===== config.mk =====
export PLATFORM = ihp-sg13g2
export DESIGN_NAME = merge_query_arbiter
export DESIGN_NICKNAME = d
export VERILOG_FILES = /design/src/rtl/merge_query_arbiter.sv
export SDC_FILE = /design/constraint.sdc
export NUM_CORES = 1
export LEC_CHECK = 0
export ABC_CLOCK_PERIOD_IN_PS = 2200
export BUFFER_PORTS_ARGS = -buffer_cell sg13g2_buf_2
export CORE_AREA = 18 18 205 246
export DETAILED_ROUTE_END_ITERATION = 16
export DIE_AREA = 0 0 223 264
export MAX_ROUTING_LAYER = Metal4
export PLACE_DENSITY_LB_ADDON = 0.05
export SLEW_MARGIN = 5
export SYNTH_ARGS = -nofsm -noshare
export SYNTH_HDL_FRONTEND = slang
export SYNTH_SLANG_ARGS = --single-unit

===== constraint.sdc =====
create_clock -name clk -period 2.2 [get_ports clk]
set_clock_uncertainty 0.2 [all_clocks]
set_input_delay 0.22 -clock clk [delete_from_list [all_inputs] [get_ports clk]]
set_output_delay 0.22 -clock clk [all_outputs]
set_load 0.02 [all_outputs]

===== src/rtl/merge_query_arbiter.sv =====
// Shares one merge_query instance between NUM_REQ requester lanes: per-lane 1-entry holds,
// a round-robin forwarder into the queue, and a flush FSM that drains lanes and then the queue.
module merge_query_arbiter #(
  parameter int NUM_REQ           = 4,
  parameter int ITEM_LENGTH       = 48,
  parameter int ITEM_COUNTER_SIZE = 12,
  parameter int ID_W              = 2
) (
  input  logic                                   clk,
  input  logic                                   rst_n,
  input  logic [NUM_REQ-1:0]                     req_valid,
  output logic [NUM_REQ-1:0]                     req_ready,
  input  logic [NUM_REQ*ITEM_LENGTH-1:0]         req_item,
  input  logic [NUM_REQ*(ITEM_COUNTER_SIZE-1)-1:0] req_counter,
  output logic                                   q_valid_in,
  output logic [ITEM_LENGTH-1:0]                 q_item_in,
  output logic [ITEM_COUNTER_SIZE-2:0]           q_counter_in,
  input  logic                                   q_full,
  input  logic                                   q_empty,
  input  logic                                   flush_req,
  output logic                                   flush_done,
  output logic [ID_W-1:0]                        grant_id,
  output logic [15:0]                            drop_cnt,
  output logic [1:0]                             flush_state
);

  localparam int CW = ITEM_COUNTER_SIZE - 1;

  typedef enum logic [1:0] {ST_RUN, ST_DRAIN, ST_WAIT_EMPTY, ST_DONE} state_t;

  state_t                 state;
  logic [NUM_REQ-1:0]     hold_vld;
  logic [NUM_REQ-1:0]     hold_vld_nxt;
  logic [NUM_REQ-1:0]     take;
  logic [NUM_REQ-1:0]     zero_take;
  logic [NUM_REQ-1:0]     grant_mask;
  logic [ITEM_LENGTH-1:0] hold_item [NUM_REQ];
  logic [CW-1:0]          hold_cnt  [NUM_REQ];
  logic [ID_W-1:0]        rr_ptr;
  logic [ID_W-1:0]        win_id;
  logic [ID_W:0]          cand;
  logic                   win_found;
  logic                   fire;
  logic [4:0]             drop_inc;
  logic [16:0]            drop_sum;

  // Handshakes: a transfer happens on a rising edge where valid and ready are both high;
  // ready depends only on registered state, never on valid, and valid never waits on ready.
  always_comb begin
    req_ready = '0;
    take      = '0;
    zero_take = '0;
    drop_inc  = '0;
    for (int i = 0; i < NUM_REQ; i++) begin
      req_ready[i] = rst_n & (state == ST_RUN) & ~hold_vld[i];
      take[i]      = req_valid[i] & req_ready[i] & (req_counter[i*CW +: CW] != '0);
      zero_take[i] = req_valid[i] & req_ready[i] & (req_counter[i*CW +: CW] == '0);
      drop_inc     = drop_inc + {4'b0, zero_take[i]};
    end
    drop_sum = {1'b0, drop_cnt} + {12'b0, drop_inc};
  end

  // Round-robin search starting at rr_ptr, wrapping modulo NUM_REQ.
  always_comb begin
    win_found = 1'b0;
    win_id    = '0;
    cand      = '0;
    for (int k = 0; k < NUM_REQ; k++) begin
      cand = {1'b0, rr_ptr} + (ID_W+1)'(k);
      if (cand >= (ID_W+1)'(NUM_REQ)) cand = cand - (ID_W+1)'(NUM_REQ);
      if (!win_found && hold_vld[cand[ID_W-1:0]]) begin
        win_found = 1'b1;
        win_id    = cand[ID_W-1:0];
      end
    end
  end

  always_comb begin
    fire       = win_found & ~q_full & ((state == ST_RUN) | (state == ST_DRAIN));
    grant_mask = '0;
    for (int i = 0; i < NUM_REQ; i++) grant_mask[i] = fire & (win_id == ID_W'(i));
    hold_vld_nxt = (hold_vld & ~grant_mask) | take;
    q_valid_in   = fire;
    q_item_in    = fire ? hold_item[win_id] : '0;
    q_counter_in = fire ? hold_cnt[win_id]  : '0;
    grant_id     = fire ? win_id : '0;
    flush_done   = (state == ST_DONE);
    flush_state  = state;
  end

  always_ff @(posedge clk) begin
    if (!rst_n) begin
      hold_vld <= '0;
      rr_ptr   <= '0;
      state    <= ST_RUN;
      drop_cnt <= '0;
    end else begin
      hold_vld <= hold_vld_nxt;
      if (fire) rr_ptr <= (win_id == ID_W'(NUM_REQ-1)) ? '0 : win_id + ID_W'(1);
      drop_cnt <= drop_sum[16] ? 16'hFFFF : drop_sum[15:0];
      case (state)
        ST_RUN:        if (flush_req) state <= ST_DRAIN;
        ST_DRAIN:      if (hold_vld_nxt == '0) state <= ST_WAIT_EMPTY;
        ST_WAIT_EMPTY: if (q_empty) state <= ST_DONE;
        default:       state <= ST_RUN;
      endcase
    end
  end

  // Payload registers carry no reset; hold_vld qualifies them.
  always_ff @(posedge clk) begin
    for (int i = 0; i < NUM_REQ; i++) begin
      if (take[i]) begin
        hold_item[i] <= req_item[i*ITEM_LENGTH +: ITEM_LENGTH];
        hold_cnt[i]  <= req_counter[i*CW +: CW];
      end
    end
  end

endmodule


* Word-level counts from Yosys, hierarchy flattened
Memories as Yosys holds them, arrays and structs flattened.
Index checks and enable logic that the tools add are counted.
** Operators by class
- $add $sub $neg :: 12
- Order comparisons :: 8
- Equality and inequality tests :: 9
- Mux-type cells :: 37
- Bitwise logic cells :: 32
- Reductions and logical operators :: 18
** Operators with widths (count)
- 2-to-1 mux 48 bit :: 1
- zero test 11 bit :: 4
- nonzero test 11 bit :: 4
- 2-to-1 mux 2 bit :: 13
- bitwise AND 1 bit :: 23
- adder 16 x 4 -> 17 bit :: 1
- 2-to-1 mux 1 bit :: 16
- 2-to-1 mux 16 bit :: 1
- < comparator 2 x 3 -> 1 bit (second input constant) :: 4
- 2-to-1 mux 11 bit :: 1
- greater-or-equal comparator 3 bit (second input constant) :: 3
- binary-select mux 1 bit (select 2 bit) :: 4
- == test 2 bit (second input constant) :: 4
- subtractor 2 x 1 -> 2 bit (second input constant) :: 4
- adder 2 x 2 -> 3 bit (second input constant) :: 2
- one-hot mux 2 bit (3 select lines) :: 1
- inverter 1 bit :: 5
- adder 3 x 1 -> 4 bit :: 1
- bitwise AND 4 bit :: 1
- == test 2 x 1 -> 1 bit (second input constant) :: 2
- zero test 2 bit :: 2
- zero test 4 bit :: 1
- inequality test 2 bit (second input constant) :: 2
- inverter 4 bit :: 1
- other kinds (11) :: 15
** Storage, ports and cells
- Register bits after elaboration :: 24
- Bits in writable memories :: 236
- Input port bits :: 245
- Output and inout bits :: 85
- Memories :: 2
** Memories
- hold_item :: words 4, width 48, read ports 1, clocked after memory_dff 0, wr ports 4, line 37 : logic [ITEM_LENGTH-1:0] hold_item [NUM_REQ];
- hold_cnt :: words 4, width 11, read ports 1, clocked after memory_dff 0, wr ports 4, line 38 : logic [CW-1:0] hold_cnt [NUM_REQ];

* Logic depth before layout (Yosys ltp)
Gate-level depths: netlist of the first run.
- Depth after elaboration :: 23
- Mapped depth :: 12

* Worst setup path after synthesis of the first run
No wires, ideal clock.
- Path type :: reg-to-output
- Start point :: register hold_vld[0]
- End point :: output port q_counter_in[0]
- Arrival time :: 1.448 ns
- Required time :: 1.780 ns
- Slack :: 0.332 ns
- Cell stages (with the launch flop) :: 9
- Path buffers :: 3
- Cell sequence :: dfrbpq_1 > buf_1 > nand2b_1 > nand3b_1 > a21oi_1 > buf_1 > buf_1 > mux4_1 > and2_1
** Between the ends
- Word-level cells in the longest chain between the ends :: 15
- Elaborated cells on any way between the ends :: 26
- Those cells by class :: 17 x mux; 2 x bitwise; 6 x reduce/logical; 1 x memory
** RTL lines
- start, declared :: line 32 : logic [NUM_REQ-1:0] hold_vld;
- start signal, assigned :: line 98 : hold_vld <= hold_vld_nxt;
- parallel branches: the longest is 14 deep, another holds binary-select mux 1 bit (select 2 bit)
- 2-to-1 mux 11 bit (*) :: line 85 : q_counter_in = fire ? hold_cnt[win_id] : '0;
- end, declared :: line 17 : output logic [ITEM_COUNTER_SIZE-2:0] q_counter_in,
Mark *: on every way between the ends. The select of a mux whose other input is x is not followed.

* Worst setup path in the final report of the first run
- Start point :: input port req_counter[30]
- End point :: register drop_cnt[13]
** Between the ends
- Word-level cells in the longest chain between the ends :: 6
** RTL lines
- start, declared :: line 14 : input logic [NUM_REQ*(ITEM_COUNTER_SIZE-1)-1:0] req_counter,
- zero test 11 bit :: line 57 : zero_take[i] = req_valid[i] & req_ready[i] & (req_counter[i*CW +: CW] == '0);
- bitwise AND 1 bit :: line 57
- adder 2 x 1 -> 3 bit :: line 58 : drop_inc = drop_inc + {4'b0, zero_take[i]};
- adder 3 x 1 -> 4 bit :: line 58
- adder 16 x 4 -> 17 bit :: line 60 : drop_sum = {1'b0, drop_cnt} + {12'b0, drop_inc};
- 2-to-1 mux 16 bit :: line 100 : drop_cnt <= drop_sum[16] ? 16'hFFFF : drop_sum[15:0];
- end signal, assigned :: line 100
- end, declared :: line 23 : output logic [15:0] drop_cnt,
Every way passes these cells.
A chain may end at the register's enable or synchronous reset.

==> results of run 1 <==
==> final cells by class <==
type                            count  area, µm²  area share (%)
Clock buffer                       49       2030            6.00
Sequential cell                   260      12700            37.7
Timing Repair Buffer              665       7960            23.6
Tie cell                          260       1890            5.59
Clock inverter                      1       10.9          0.0322
Inverter                           14       78.0           0.231
Multi-Input combinational cell    551       9080            26.9
==> through the flow <==
stage	std cells	hold slack, ns	worst slack (ns)	utilization, %
6_report	1800	0.0723	0.113	79.8
5_1_grt	1800	0.0548	0.00954	79.8
4_1_cts	1792	0.0487	0.00933	79.2
3_5_place_dp	1503	0.102	0.0198	65.1
3_3_place_gp	1503	0.0876	0.109	65.1
2_1_floorplan	1156	0.0988	0.332	-
==> power by group <==
group	switching, mW	internal, mW
clock network	1.46	2.93
registers	0.682	8.83
logic	1.33	2.36
total	3.47	14.1
==> path summary, 6_finish.rpt <==
check                                             endpoint  slack (ns)  cells past startpoint
worst max register to register  hold_item[2][34]$_DFFE_PP_        0.25                      7
worst max-delay path               drop_cnt[13]$_SDFF_PN0_        0.11                     11
worst min-delay path                rr_ptr[1]$_SDFFE_PN0P_        0.07                      4
worst min register to register     drop_cnt[11]$_SDFF_PN0_        0.11                      2
==> per-layer routing <==
metal,global-route usage [%],up-vias
Metal1,-,5077
Metal2,32.4,4656
Metal3,18.9,227
Metal5,-,-
Metal4,0.646,0
==> cells in the mapped netlist (all sizes together) <==
master    n  area share (%)
a21o      7            0.40
a21oi    22            0.91
a221oi    3            0.19
a22oi     3            0.15
and2     73             3.0
and3      1           0.057
and4      7            0.45
buf      71             2.5
dfrbpq  260              57
inv      14            0.34
mux2    240              19
mux4     59              10
nand2    20            0.65
nand2b    5            0.20
nand3    19            0.77
nand3b    9            0.51
nand4     9            0.44
nor2     23            0.76
nor2b     9            0.36
nor3     10            0.40
nor4     11            0.53
o21ai    11            0.45
or2       1           0.040
or3       2            0.11
tiehi     1           0.032
xnor2     6            0.39
xor2      1           0.065
==> worst max-delay path, cell delays in order <==
cell	delay (ns)
sg13g2_dlygate4sd3_1	0.37
sg13g2_buf_2	0.09
sg13g2_nor2_1	0.13
sg13g2_and4_2	0.25
sg13g2_nand4_1	0.18
sg13g2_o21ai_1	0.09
sg13g2_a221oi_1	0.14
sg13g2_a21oi_2	0.16
sg13g2_buf_1	0.18
sg13g2_and4_1	0.19
sg13g2_a22oi_1	0.07
==> what timing repair did <==
action | in CTS | in global routing
hold endpoints to repair | 238 | 0
gates resized for setup | 12 | 33
hold buffers | 239 | 0
setup endpoints to repair | 42 | 72
pin swaps | 0 | 3
setup buffers | 0 | 8
==> sequential cells by signal (all words and copies together) (netlist names) <==
signal and cells:
hold_vld 4, rr_ptr 2, flush_state 2, hold_item 192, hold_cnt 44, drop_cnt 16
==> kinds of logic (layout without fill, tap and decap cells) <==
group                     Yosys count  in the layout  synth area share, %
and+or+nand+nor                   199            199                 8.25
other                               1            260               0.0324
DFF                               260            260                 56.8
muxes                             299            299                 29.5
buffers and inverters              85            729                 2.86
AOI/OAI and AO/OA                  46             46                 2.10
xor gates and xnor gates            7              7                0.453
==> results_dict.tcl, run 1 <==
set metrics [dict create \
    final_period_minus_worst_setup_slack_ns 2.09 \
    grt_remaining_overflow 0 \
    yosysUniqueCellTypes 32 \
    finalSetupViolCount 0 \
    metal2_length_um 31700 \
    grt_first_pass_wirelength_um 84400 \
    grt_setup_unrepaired "no" \
    initialDrtViolationCount 571 \
    finalInstanceArea_um2 33800 \
    worst_setup_hold_path_clk_slew_ns 0.03 \
    timing.critical_path.from_type "input port" \
    yosysWarningCount 1 \
    ys_ff_latch 260 \
    globalRouteTotalUtil_pct 17.4 \
    antenna_found_initial 0 \
    highest_signal_layer_in_the_routed_design "Metal4" \
    placement.cell_area_um2 27600 \
    run_status "finished clean" \
    die_outline_area_um2 58900 \
    grt_max_degree 9 \
    dr_wl_metal3_um 23900 \
    finalNetCount 2039 \
    start_util_pct 52.9 \
    p_per_area_nw_per_um2 521 \
    routed-via-count 9960 \
    peak_vdd_ir_mv 5.29 \
    clk_latency_ns 0.31 \
    timing.hold.worst.class "input port to flip-flop" \
    final.period_utilization_pct 94.9 \
    max_slew_margin_pct 78.8 \
    number_of_cts_inserted_buffers 42 \
    final-max-slew-violation-count 0 \
    die_width_um 223 \
    die_h_um 264 \
    worst_r2r_startpoint "flush_state[1]$_SDFFE_PN0P_" \
    place_hpwl_um 39000 \
    drc_errors 0 \
    tritoncts_clock_tree "done" \
    final_common_cell "sg13g2_buf_2" \
    holdCritStartpoint "q_full" \
    fillerInstances 1429 \
    clock_tree.root_cell "sg13g2_buf_8" \
    setup.worst_path.end_class "flip-flop" \
    io_pins 330 \
    drt_first_pass_iters 4 \
    placementRows 60 \
    fanout_violations 0 \
    mostFrequentLayoutCells "sg13g2_buf_2 (354), sg13g2_tiehi (260), sg13g2_dfrbpq_1 (258)" \
    antennaDiodeCount 0 \
    cts.path.max_buffers 3 \
    core_region_area_um2 42300 \
    cp_data_arrival_time_ns 2.06 \
    viasPerCell 5.53 \
    crit_path_kind "input port to flip-flop" \
    syn-cell-area_um2 22400 \
    antenna_nets_post_route 0 \
    tightest_slew_ns 0.532 \
    finalHoldViolations 0 \
    fmax_mhz 479 \
    detail_route.wirelength_um 57600 \
    portBuffers 329 \
    h_tree_lvls 3 \
    timing.max_cap.violations 0 \
    drive_gt1_share_pct 24.8 \
    power_mw 17.6 \
    worst_setup_path_startpoint "req_counter[30]" \
    syn_area_per_cell_um2 25.0 \
    area.growth.synth_to_final_pct 50.8 \
    worstPathMaxFanout 8 \
    leakagePower_nw 889 \
    route.metal4.wl_um 1910 \
    critical_path_required_ns 2.18 \
    gp_congestion 0.721 \
    sequential_element_share_of_the_synthesized_area_pct 56.8 \
    tap-cell-count 0 \
    synth_cells 897 \
    clock_sinks 260 \
    totalNegativeSetupSlack_ns 0 \
    number_of_global_route_vias_before_repair 10800 \
    routed_wire_length_per_instance_um 32.0 \
]
(Power assumes the default switching activity.)
==> run 2: changes to the inputs <==
ABC_AREA = 1   (was not set)
BUFFER_PORTS_ARGS = not set   (was -buffer_cell sg13g2_buf_2)
CORE_AREA = 18 18 192 230   (was 18 18 205 246)
DIE_AREA = 0 0 210 248   (was 0 0 223 264)
DONT_BUFFER_PORTS = 1   (was not set)
SLEW_MARGIN = not set   (was 5)
==> results_dict.tcl, run 2 <==
set metrics [dict create \
    worst_setup_hold_path_clk_slew_ns 0.03 \
    syn-cell-area_um2 21500 \
    crit_path_kind "flip-flop to primary output" \
    whs_path_depth 2 \
    largest_register_ff_count 192 \
    p_per_area_nw_per_um2 635 \
    critical_path_required_ns 1.78 \
    portBuffers 0 \
    critical_path.max_stage_delay_ns 0.24 \
    timing.critical_path.slowest_stage_cell "sg13g2_dfrbpq_2" \
    capture_point_of_the_worst_reg_to_reg_path "drop_cnt[11]$_SDFF_PN0_" \
    grt_max_degree 9 \
    synth_largest_type_area_fraction_pct 59.3 \
    clk_latency_ns 0.30 \
    gp_congestion 0.725 \
    final.period_utilization_pct 125 \
    timing.critical_path.from_type "flip-flop" \
    die_h_um 248 \
    final_common_cell "sg13g2_tiehi" \
    tap-cell-count 0 \
    core_region_area_um2 36100 \
    finalHoldViolations 0 \
    yosysWarningCount 1 \
    reg2reg_slack_ns -0.45 \
    antenna_found_initial 0 \
    timing.hold.worst.class "flip-flop to flip-flop" \
    grt_setup_unrepaired "yes" \
    worstPathMaxFanout 8 \
    final-max-slew-violation-count 0 \
    route.metal4.wl_um 6960 \
    clock_sinks 260 \
    grt_first_pass_wirelength_um 94000 \
    worst_r2r_startpoint "flush_state[1]$_SDFFE_PN0P_" \
    yosysUniqueCellTypes 28 \
    synth-main-ff-cell "sg13g2_dfrbpq_1" \
    globalRouteTotalUtil_pct 22.3 \
    power_mw 21.3 \
    detail_route.wirelength_um 72700 \
    drc_errors 0 \
    placement.cell_area_um2 24700 \
    run_status "complete, but fails checks" \
    routed_wire_length_per_instance_um 39.8 \
    fmax_mhz 365 \
    tightest_slew_ns 0.352 \
    synth_area_leader_cell "sg13g2_dfrbpq_1" \
    cts.path.max_buffers 3 \
    leakagePower_nw 596 \
    drive_gt1_share_pct 16.9 \
    routed-via-count 11800 \
    syn_area_per_cell_um2 20.6 \
    holdCritStartpoint "hold_cnt[3][9]$_DFFE_PP_" \
    registers.top_by_ff_count "hold_item" \
    max_slew_margin_pct 86.0 \
    start_util_pct 59.5 \
    number_of_cts_inserted_buffers 42 \
    metal2_length_um 37800 \
    grt_remaining_overflow 0 \
    place_hpwl_um 38900 \
    timing.critical_path.cells "xor2_1 -> buf_2 -> o21ai_1 -> nor3_1 -> inv_1 -> nor2_2 -> nor4_2 -> nor2b_2 -> inv_2 -> nor2_2 -> buf_2 -> buf_8 -> buf_16 -> a22oi_1 -> nand3_1 -> buf_2" \
    antenna_nets_post_route 0 \
    violations "negative setup slack" \
    ys_ff_latch 260 \
    die_outline_area_um2 52100 \
    initialDrtViolationCount 1282 \
    sequential_element_share_of_the_synthesized_area_pct 59.3 \
    antennaDiodeCount 0 \
    final_period_minus_worst_setup_slack_ns 2.74 \
    drt_first_pass_iters 5 \
    number_of_global_route_vias_before_repair 11300 \
    cp_data_arrival_time_ns 2.32 \
    netlist_top_cells_area "sg13g2_dfrbpq_1 (59%), sg13g2_mux2_1 (19%), sg13g2_nand2_1 (6.6%)" \
    finalSetupViolCount 78 \
    tritoncts_clock_tree "done" \
    viasPerCell 6.47 \
    die_width_um 210 \
    clock_tree.root_cell "sg13g2_buf_8" \
    area.growth.synth_to_final_pct 55.9 \
    post_route_worst_setup_slack_ns -0.541 \
    synth_cells 1042 \
    crit_top_cell "sg13g2_buf_2" \
    finalNetCount 2066 \
    synthTopCellsByCount "sg13g2_dfrbpq_1 (260), sg13g2_mux2_1 (220), sg13g2_nand2_1 (196)" \
    biggestRegsByFlops "hold_item x192, hold_cnt x44, drop_cnt x16" \
    mostFrequentLayoutCells "sg13g2_tiehi (260), sg13g2_dfrbpq_1 (257), sg13g2_dlygate4sd3_1 (239)" \
    yosys.cell_count.top_type "sg13g2_dfrbpq_1" \
    worst_hold_path.endpoint "hold_cnt[3][9]$_DFFE_PP_" \
    peak_vdd_ir_mv 8.56 \
    fanout_violations 0 \
    dr_wl_metal3_um 28000 \
    timing.max_cap.violations 0 \
    h_tree_lvls 3 \
    finalInstanceArea_um2 33500 \
    setup.worst_path.end_class "primary output" \
    reg2regPathDepth 19 \
    io_pins 330 \
    placementRows 55 \
]
-- run 2: cells by family (layout without fill, tap and decap cells) --
| logic type | Yosys count | after routing | share of synthesized area [%] |
|---|---|---|---|
| DFF | 260 | 260 | 59.3 |
| xor gates and xnor gates | 14 | 14 | 0.946 |
| other | 1 | 260 | 0.0338 |
| and+or+nand+nor | 340 | 340 | 13.0 |
| muxes | 220 | 220 | 18.6 |
| AOI/OAI and AO/OA | 94 | 94 | 4.63 |
| buffers and inverters | 113 | 639 | 3.58 |
-- run 2: what timing repair did --
item / in CTS / in global routing
setup endpoints to repair: 76 / 79
gates resized for setup: 166 / 118
gates cloned: 0 / 0
setup buffers: 74 / 42
hold endpoints to repair: 242 / 0
pin swaps: 34 / 66
hold buffers: 239 / 0
-- run 2: worst max path at each step --
stage | start | end | slack [ns] | depth (start not counted)
finish | rr_ptr[0]$_SDFFE_PN0P_ | q_counter_in[3] | -0.54 | 16
global route | rr_ptr[0]$_SDFFE_PN0P_ | q_item_in[31] | -0.70 | 16
CTS | rr_ptr[0]$_SDFFE_PN0P_ | q_item_in[32] | -0.23 | 16
detailed placement | req_counter[4] | drop_cnt[3]$_SDFF_PN0_ | -0.24 | 17
global placement | req_counter[1] | drop_cnt[3]$_SDFF_PN0_ | -0.17 | 17
floorplan | flush_state[1]$_SDFFE_PN0P_ | drop_cnt[0]$_SDFF_PN0_ | -0.30 | 18
-- run 2: final cells by class --
cell class | instances | area (µm²)
Clock inverter | 1 | 10.9
Sequential cell | 260 | 12700
Timing Repair Buffer | 536 | 8240
Inverter | 53 | 308
Multi-Input combinational cell | 668 | 8300
Tie cell | 260 | 1890
Clock buffer | 49 | 2030
Fill cell | 734 | 2610
-- run 2: report_power, final --
group	switching, mW	internal (mW)	total (mW)
Clock	1.55	2.94	4.49
Sequential	1.08	9.39	10.5
Combinational	2.94	3.39	6.33
-- run 2: layer usage --
metal,GRT usage (%),vias to the layer above,part of all wire (%)
Metal2,42.9,5907,52
Metal4,1.71,0,9.6
Metal5,-,-,0
Metal1,-,5110,-
Metal3,22.3,807,38
-- run 2: through the flow --
step	util, %	instances	TNS (ns)	worst slack [ns]	hold slack [ns]
finish	92.8	1827	-35.15	-0.541	0.0938
global route	92.8	1827	-47.88	-0.700	0.110
CTS	89.4	1807	-11.67	-0.227	0.0283
detailed placement	68.5	1447	-6.84	-0.238	0.0839
global placement	68.5	1447	-3.69	-0.170	0.0796
floorplan	-	1301	-4.20	-0.302	0.0680
-- run 2: worst max-delay path: cells and delay by family, from the launching register on --
| family | cells | cell delay, ns |
|---|---|---|
| AOI/OAI and AO/OA | 2 | 0.19 |
| xor gates and xnor gates | 1 | 0.21 |
| buffers and inverters | 7 | 0.74 |
| DFF | 1 | 0.24 |
| and+or+nand+nor | 6 | 0.62 |
==> run 3: changes to the inputs <==
CORE_AREA = 18 18 200 239   (was 18 18 192 230)
DIE_AREA = 0 0 218 257   (was 0 0 210 248)
REMOVE_ABC_BUFFERS = 1   (was not set)
==> results_dict.tcl, run 3 (synthesis gave the netlist of run 2 again) <==
set metrics [dict create \
    use_metal2_pct 33.8 \
    core_region_area_um2 39800 \
    routed-via-count 9943 \
    fanout_violations 0 \
    peak_vdd_ir_mv 10.2 \
    cts.path.max_buffers 3 \
    clk_latency_ns 0.30 \
    timing.max_cap.violations 0 \
    finalSetupViolCount 77 \
    viasPerCell 5.55 \
    start_util_pct 54.0 \
    p_per_area_nw_per_um2 619 \
    timing.critical_path.slowest_stage_cell "sg13g2_nand3_1" \
    leakagePower_nw 813 \
    portBuffers 0 \
    initialDrtViolationCount 628 \
    critical-path-top-delay-family "buffers and inverters" \
    fmax_mhz 386 \
    placementRows 58 \
    tritoncts_clock_tree "done" \
    final.period_utilization_pct 118 \
    die_width_um 218 \
    violations "negative setup slack" \
    tightest_slew_ns 0.314 \
    timing.critical_path.from_type "flip-flop" \
    max_slew_margin_pct 87.5 \
    dp_cells 1457 \
    antenna_nets_post_route 0 \
    crit_path_kind "flip-flop to primary output" \
    cp-endpoint "q_item_in[5]" \
    final-max-slew-violation-count 0 \
    final_core_util_pct 81.8 \
    grt.metal4_usage_pct 0.733 \
    final_common_cell "sg13g2_tiehi" \
    io_pins 330 \
    post_route_worst_setup_slack_ns -0.390 \
    power_mw 20.1 \
    routed_wire_length_per_instance_um 32.4 \
    critical_path.max_stage_delay_ns 0.26 \
    worst_r2r_startpoint "hold_vld[0]$_SDFF_PN0_" \
    grt_use_metal3_pct 20.3 \
    timing.critical_path.cells "xor2_1 -> buf_1 -> o21ai_1 -> buf_2 -> buf_1 -> o21ai_1 -> nand2_1 -> nand2_2 -> inv_4 -> buf_8 -> nor2_2 -> buf_2 -> buf_8 -> buf_16 -> a22oi_1 -> nand3_1" \
    run_status "complete, but fails checks" \
    fillerInstances 1303 \
    critical_path_required_ns 1.78 \
    cp_data_arrival_time_ns 2.17 \
    place_hpwl_um 39400 \
    finalHoldViolations 0 \
    drc_errors 0 \
    number_of_cts_inserted_buffers 42 \
    worst_setup_path_startpoint "rr_ptr[0]$_SDFFE_PN0P_" \
    buffer_and_inverter_count_on_the_worst_path 8 \
    die_outline_area_um2 56000 \
    grt_remaining_overflow 0 \
    worst_setup_hold_path_clk_slew_ns 0.03 \
    h_tree_lvls 3 \
    number_of_global_route_vias_before_repair 10700 \
    largest_register_ff_count 192 \
    final_cells 1792 \
    drive_gt1_share_pct 15.5 \
    drt_first_pass_iters 5 \
    gp_congestion 0.733 \
    final_period_minus_worst_setup_slack_ns 2.59 \
    grt_max_degree 9 \
    setup.worst_path.end_class "primary output" \
    grt-busiest-layer "Metal2" \
    clock_tree.root_cell "sg13g2_buf_8" \
    tap-cell-count 0 \
    antenna_found_initial 0 \
    worstPathMaxFanout 8 \
    reg2regPathDepth 19 \
    grt_setup_unrepaired "yes" \
    clock_sinks 260 \
    grt_first_pass_wirelength_um 83900 \
    die_h_um 257 \
    area.growth.synth_to_final_pct 51.4 \
    capture_point_of_the_worst_reg_to_reg_path "drop_cnt[6]$_SDFF_PN0_" \
    registers.top_by_ff_count "hold_item" \
    hold-worst-slack_ns 0.0888 \
    biggestRegsByFlops "hold_item x192, hold_cnt x44, drop_cnt x16" \
    globalRouteTotalUtil_pct 18.5 \
    detail_route.wirelength_um 58000 \
    mostFrequentLayoutCells "sg13g2_tiehi (260), sg13g2_dfrbpq_1 (253), sg13g2_dlygate4sd3_1 (239)" \
    critical_path_depth 16 \
    reg2reg_slack_ns -0.28 \
    antennaDiodeCount 0 \
    timing.hold.worst.class "flip-flop to flip-flop" \
    finalNetCount 2031 \
]
-- run 3: changes by cell type in the layout (fill, tap and decap cells not counted), moves of 2 or more --
cell / before / now
sg13g2_inv_1: 46 / 44
sg13g2_buf_16: 78 / 60
sg13g2_dfrbpq_1: 257 / 253
sg13g2_nand2_1: 132 / 162
sg13g2_buf_1: 155 / 131
sg13g2_inv_2: 5 / 7
sg13g2_dfrbpq_2: 3 / 7
sg13g2_buf_4: 6 / 10
sg13g2_nand2_2: 68 / 38
sg13g2_buf_2: 63 / 65
-- run 3: area by class of cell --
cell class / instances / area [µm²] / area share [%]
clock inverter: 1 / 10.9 / 0.0335
tie: 260 / 1890 / 5.80
timing repair buffer: 501 / 7340 / 22.6
sequential: 260 / 12700 / 39.2
inverter: 53 / 312 / 0.959
multi-input combinational: 668 / 8210 / 25.2
clock buffer: 49 / 2030 / 6.23
-- run 3: what timing repair did --
| action | 4_1_cts | 5_1_grt |
|---|---|---|
| setup endpoints to repair | 77 | 79 |
| hold buffers | 239 | 0 |
| setup buffers | 49 | 22 |
| resized for setup | 141 | 46 |
| pin swaps | 43 | 45 |
| hold endpoints to repair | 244 | 0 |
-- run 3: worst min path at each step --
stage	startpoint	endpoint	slack, ns	depth (start not counted)
4_1_cts	req_valid[3]	hold_cnt[3][1]$_DFFE_PP_	0.08	4
3_5_place_dp	hold_cnt[3][1]$_DFFE_PP_	hold_cnt[3][1]$_DFFE_PP_	0.08	2
3_3_place_gp	hold_cnt[3][0]$_DFFE_PP_	hold_cnt[3][0]$_DFFE_PP_	0.08	2
6_report	hold_cnt[3][4]$_DFFE_PP_	hold_cnt[3][4]$_DFFE_PP_	0.09	2
5_1_grt	hold_cnt[3][4]$_DFFE_PP_	hold_cnt[3][4]$_DFFE_PP_	0.11	2
2_1_floorplan	hold_cnt[0][6]$_DFFE_PP_	hold_cnt[0][6]$_DFFE_PP_	0.07	2
-- run 3: metrics by stage --
step           setup WS [ns]  instance area, µm²  setup TNS (ns)
4_1_cts               -0.239               32200          -13.34
5_1_grt               -0.527               32500          -34.39
3_5_place_dp          -0.272               25000           -7.52
6_report              -0.390               32500          -22.55
3_3_place_gp          -0.199               25000           -3.70
2_1_floorplan          -1.03               22900         -148.21
-- run 3: worst min-delay path, delay by kind of cell (launching register included) --
kind	cells	cell delay (ns)
simple gates	1	0.04
compound gates	1	0.04
flops	1	0.18
-- run 3: power by group --
part | internal, mW | total, mW | switching [mW]
Sequential | 9.39 | 10.2 | 0.844
Clock | 2.93 | 4.38 | 1.44
Combinational | 3.04 | 5.51 | 2.48
-- run 3: per-layer routing --
| layer | share of wire, % | wire length, µm | up-vias |
|---|---|---|---|
| Metal5 | 0 | 0 | - |
| Metal3 | 43 | 25100 | 258 |
| Metal2 | 53 | 30700 | 4657 |
| Metal1 | - | - | 5028 |
| Metal4 | 3.8 | 2180 | 0 |
